`config.mk`:
```
export PLATFORM = asap7
export DESIGN_NAME = pipelined_adder
export DESIGN_NICKNAME = d
export VERILOG_FILES = /design/src/rtl/adder_pkg.sv /design/src/rtl/adder_chunk.sv /design/src/rtl/pipelined_adder.sv
export SDC_FILE = /design/constraint.sdc
export NUM_CORES = 1
export LEC_CHECK = 0
export BUFFER_PORTS_ARGS = -buffer_cell BUFx2_ASAP7_75t_R
export CORE_UTILIZATION = 44
export CORNER = TC
export DETAILED_ROUTE_END_ITERATION = 16
export HOLD_SLACK_MARGIN = 8.0
export PLACE_DENSITY = 0.67
export REMOVE_ABC_BUFFERS = 1
export SLEW_MARGIN = 40
export SYNTH_ARGS = -nofsm -noshare
export SYNTH_HDL_FRONTEND = slang
export SYNTH_SLANG_ARGS = --single-unit
```
`constraint.sdc`:
```
# times in ps, capacitances in fF
create_clock -name clk -period 290 [get_ports clk]
set_input_delay 58 -clock clk [delete_from_list [all_inputs] [get_ports clk]]
set_output_delay 58 -clock clk [all_outputs]
set_load 2 [all_outputs]
```
`src/rtl/adder_pkg.sv`:
```
// Shared constants and types for the chunked pipelined adder.
// Default geometry: 16-bit operands, 4 bits per stage, so 4 stages.
package adder_pkg;

  localparam int ADDER_WIDTH = 16;
  localparam int ADDER_CHUNK = 4;

  function automatic int adder_stages(input int width, input int chunk);
    return width / chunk;
  endfunction

  localparam int ADDER_STAGES = adder_stages(ADDER_WIDTH, ADDER_CHUNK);

  // Per-stage control travelling alongside the data slot.
  typedef struct packed {
    logic vld;
    logic sub;
    logic c;
    logic cm;
  } stage_ctl_t;

endpackage

```
`src/rtl/adder_chunk.sv`:
```
// Combinational CHUNK-bit ripple adder; also exports the carry into its MSB.
// Zero latency; no flow control of its own.
module adder_chunk #(
  parameter int CHUNK = 4
) (
  input  logic [CHUNK-1:0] a,
  input  logic [CHUNK-1:0] b,
  input  logic             ci,
  output logic [CHUNK-1:0] s,
  output logic             co,
  output logic             cm
);

  logic [CHUNK:0] c;

  always_comb begin
    c    = '0;
    s    = '0;
    c[0] = ci;
    for (int i = 0; i < CHUNK; i++) begin
      s[i]   = a[i] ^ b[i] ^ c[i];
      c[i+1] = (a[i] & b[i]) | (c[i] & (a[i] ^ b[i]));
    end
  end

  assign co = c[CHUNK];
  assign cm = c[CHUNK-1];

endmodule

```
`src/rtl/pipelined_adder.sv`:
```
// Pipelined chunked adder with valid/ready handshake; ADDER_SUB_EN adds a subtract port.
// Latency WIDTH/CHUNK cycles; a single advance enable freezes every stage while the output is blocked.
module pipelined_adder
  import adder_pkg::*;
#(
  parameter int WIDTH = ADDER_WIDTH,
  parameter int CHUNK = ADDER_CHUNK
) (
  input  logic             clk,
  input  logic             rst,
  input  logic             in_valid,
  output logic             in_ready,
  input  logic [WIDTH-1:0] a,
  input  logic [WIDTH-1:0] b,
  input  logic             cin,
`ifdef ADDER_SUB_EN
  input  logic             sub,
`endif
  output logic             out_valid,
  input  logic             out_ready,
  output logic [WIDTH-1:0] sum,
  output logic             cout,
  output logic             ovf
);

  localparam int STAGES = adder_stages(WIDTH, CHUNK);

  logic adv;
  logic in_sub;

  // x_q holds finished sum chunks at and below the stage, untouched A bits above.
  logic [WIDTH-1:0] x_q   [STAGES];
  logic [WIDTH-1:0] b_q   [STAGES];
  stage_ctl_t       ctl_q [STAGES];

  logic [CHUNK-1:0] ch_a  [STAGES];
  logic [CHUNK-1:0] ch_b  [STAGES];
  logic [CHUNK-1:0] ch_s  [STAGES];
  logic             ch_ci [STAGES];
  logic             ch_co [STAGES];
  logic             ch_cm [STAGES];

`ifdef ADDER_SUB_EN
  assign in_sub = sub;
`else
  assign in_sub = 1'b0;
`endif

  assign adv      = out_ready | ~out_valid;
  assign in_ready = adv;

  function automatic logic [WIDTH-1:0] put_chunk(input logic [WIDTH-1:0] x,
                                                 input logic [CHUNK-1:0] s,
                                                 input int               k);
    logic [WIDTH-1:0] r;
    r = x;
    r[k*CHUNK +: CHUNK] = s;
    return r;
  endfunction

  // Subtraction is a + ~b + 1: invert B chunk-wise and force the first carry.
  for (genvar k = 0; k < STAGES; k++) begin : g_stg
    if (k == 0) begin : g_first
      assign ch_a[k]  = a[0 +: CHUNK];
      assign ch_b[k]  = b[0 +: CHUNK] ^ {CHUNK{in_sub}};
      assign ch_ci[k] = in_sub | cin;
    end else begin : g_next
      assign ch_a[k]  = x_q[k-1][k*CHUNK +: CHUNK];
      assign ch_b[k]  = b_q[k-1][k*CHUNK +: CHUNK] ^ {CHUNK{ctl_q[k-1].sub}};
      assign ch_ci[k] = ctl_q[k-1].c;
    end

    adder_chunk #(.CHUNK(CHUNK)) u_chunk (
      .a  (ch_a[k]),
      .b  (ch_b[k]),
      .ci (ch_ci[k]),
      .s  (ch_s[k]),
      .co (ch_co[k]),
      .cm (ch_cm[k])
    );
  end

  always_ff @(posedge clk) begin
    if (rst) begin
      for (int k = 0; k < STAGES; k++) begin
        x_q[k]   <= '0;
        b_q[k]   <= '0;
        ctl_q[k] <= '0;
      end
    end else if (adv) begin
      x_q[0]   <= put_chunk(a, ch_s[0], 0);
      b_q[0]   <= b;
      ctl_q[0] <= '{vld: in_valid, sub: in_sub, c: ch_co[0], cm: ch_cm[0]};
      for (int k = 1; k < STAGES; k++) begin
        x_q[k]   <= put_chunk(x_q[k-1], ch_s[k], k);
        b_q[k]   <= b_q[k-1];
        ctl_q[k] <= '{vld: ctl_q[k-1].vld, sub: ctl_q[k-1].sub, c: ch_co[k], cm: ch_cm[k]};
      end
    end
  end

  assign out_valid = ctl_q[STAGES-1].vld;
  assign sum       = x_q[STAGES-1];
  assign cout      = ctl_q[STAGES-1].c;
  assign ovf       = ctl_q[STAGES-1].cm ^ ctl_q[STAGES-1].c;

endmodule

```
==> impl_metrics.json <==
{
  "final.min_clock_period_ps": 302,
  "power.total_w": 0.000894,
  "critPathArrivalTime_ps": 353,
  "grt_pass1_vias": 3914,
  "top_level_ports": 57,
  "holdCritPathClass": "in -> reg",
  "drc": 0,
  "synth_cell_type_count": 14,
  "drive_gt1_share_pct": 38.9,
  "path_clk_slew_ps": 30,
  "netlist_area_um2": 67.1,
  "vdd_drop_max_mv": 3.16,
  "synth_area_leaders": "DFFHQNx1 (42%), AOI211x1 (19%), OA21x2 (11%)",
  "rsz0062_at_grt": "true",
  "cts_root_buf": "BUFx4",
  "synth.most_common_cell": "DFFHQNx1",
  "num-fill-cells": 734,
  "grt_overflow": 0,
  "seq_area_frac_synth_pct": 42.2,
  "synth.avg_cell_area_um2": 0.154,
  "wirelength_um": 1000,
  "critical_path.most_common_cell": "FAx1",
  "regArea_um2": 28.3,
  "routed-wl-m3_um": 467,
  "yosys_most_used_dff": "DFFHQNx1",
  "place_congestion": 0.501,
  "post_dp_cell_area_um2": 71.1,
  "cts_tree": "done",
  "maxSlewViolCount": 0,
  "maxSlewHeadroom_pct": 56.9,
  "slowest_stage": "DFFHQNx1",
  "setup_viol": 3,
  "core_um2": 150,
  "track_usage_pct": 6.31,
  "failed_checks": "setup timing",
  "yosysWarnings": 1,
  "cp_max_fo": 2,
  "fin_crit_sh_pct": 104,
  "cts-htree-levels": 3,
  "synth-seq-cells": 97,
  "dieWidth_um": 14.3,
  "end_kind": "flip-flop",
  "path_class": "reg -> reg",
  "hold_ws_ps": 21.9,
  "die_area_um2": 206,
  "async_reset_ff_share_pct": 0,
  "clk_latency_ps": 66,
  "path_delay_family": "adder cells",
  "grt_max_degree": 74,
  "leakagePower_nw": 60.4,
  "synth_top_area_share_pct": 42.2,
  "fmax_ghz": 3.31,
  "wl_m4_um": 52,
  "cp_cell_sequence": "INVx2 > FAx1 > INVx1 > FAx1 > INVx1 > FAx1 > INVx1 > FAx1 > OA21x2 > AOI211x1",
  "hpwl_um": 627,
  "area_growth_pct": 13.9,
  "maxCapViolations": 0,
  "wire_per_inst_um": 1.67,
  "multi_input_area_um2": 31.4,
  "worst_pin_slew_ps": 138,
  "clk_path_buf_depth": 2,
  "nets": 559,
  "tns_ps": -15.8,
  "final.setup.worst_slack_ps": -12.0,
  "status": "complete, but fails checks",
  "wl_m2_um": 446,
  "syn_inst": 435,
  "timing.final.hold_violations": 0,
  "start_util_pct": 44.8,
  "crit_buf_inv": 4,
  "dr.pass1.iters": 2,
  "fp.dieH_um": 14.3,
  "synth_top_area_cell": "DFFHQNx1",
  "max_stage_delay_ps": 62,
  "p_per_area_nw_per_um2": 11700,
  "critPathLaunchType": "flip-flop",
  "final_area_um2": 76.4,
  "antennaDiodeCount": 0,
  "grt_pass1_wl_um": 1760,
  "rows": 45,
  "clock_skew_ps": 5.22,
  "vias_per_cell": 6.53,
  "detail-route-antenna-nets": 0,
  "port_buffers": 56,
  "cts_buffers": 9,
  "required_ps": 341,
  "synthTopCellsByCount": "DFFHQNx1 (97), AOI211x1 (71), OA21x2 (71)",
  "clock_sinks": 97,
  "drt_iter0_markers": 131,
  "vias": 3923
}
state kept, by name, summed over array words and instances (netlist names):
register / cells
ctl_q: 9
b_q: 24
x_q: 64
metrics by stage:
step	worst slack, ps	utilization (%)	std cells
finish	-12.0	51.1	601
global route	-27.0	51.1	601
CTS	-12.4	50.9	599
detailed placement	-14.2	47.5	554
global placement	-11.4	47.5	554
floorplan	-572	-	391
cells in the final DEF (no fill, tap or decap), drive strengths merged:
cell	Yosys	layout
BUF	44	118
NOR2	1	1
DFFHQN	97	97
FA	16	16
OR3	25	25
OAI21	25	25
AOI21	26	26
INV	58	59
CKINVDC	0	1
OA21	71	71
XOR2	1	1
AOI211	71	71
tightest hold or removal path: cells and delay by family:
kind / cells / cell delay [ps]
buffers and inverters: 2 / 32
AOI/OAI and AO/OA: 2 / 15
worst paths after layout:
| path | start | endpoint | slack, ps | cells past startpoint |
|---|---|---|---|---|
| setup / recovery | b_q[0][44] | x_q[3][15] | -12 | 10 |
| hold / removal | a[5] | x_q[0][5] | 22 | 4 |
| setup reg to reg | b_q[0][44] | x_q[3][15] | -12 | 10 |
| hold reg to reg | ctl_q[2][3] | ctl_q[3][3] | 54 | 1 |
kinds of logic after synthesis:
kind of cell    count (synthesis)  synth area share [%]
xor+xnor                        1                 0.239
fa+ha+maj                      16                  4.87
flops                          97                  42.2
compound gates                193                  38.2
buf+inv                       102                  11.0
simple gates                   26                  3.48
layer usage:
| layer | GRT usage, % | up-vias | part of all wire (%) |
|---|---|---|---|
| M7 | 0 | - | 0 |
| M6 | 0 | 0 | 0 |
| M5 | 2.54 | 0 | 3.7 |
| M4 | 2.09 | 34 | 5.2 |
| M3 | 11.2 | 124 | 47 |
| M2 | 15.2 | 2160 | 44 |
| M1 | - | 1605 | - |
what timing repair did:
item / CTS / global route
endpoints found under the setup margin: 4 / 4
gates resized for setup: 2 / 3
pin swaps: 8 / 5
hold buffers: 25 / 0
endpoints found under the hold margin: 25 / 0
setup buffers: 4 / 2
power breakdown:
part	internal [W]	leakage, nW	switching (W)
Sequential	0.000426	21.9	0.0000166
Combinational	0.0000699	34.9	0.0000686
Clock	0.000175	3.71	0.000138
Total	0.000671	60.4	0.000223
area by class of cell:
cell class                 count  area share (%)
clock inverter                 2           0.515
tap                           90            3.44
timing repair buffer         104            11.3
multi-input combinational    236            41.1
sequential                    97            37.1
inverter                      58            3.42
clock buffer                  14            3.23
(Power assumes the default switching activity.)
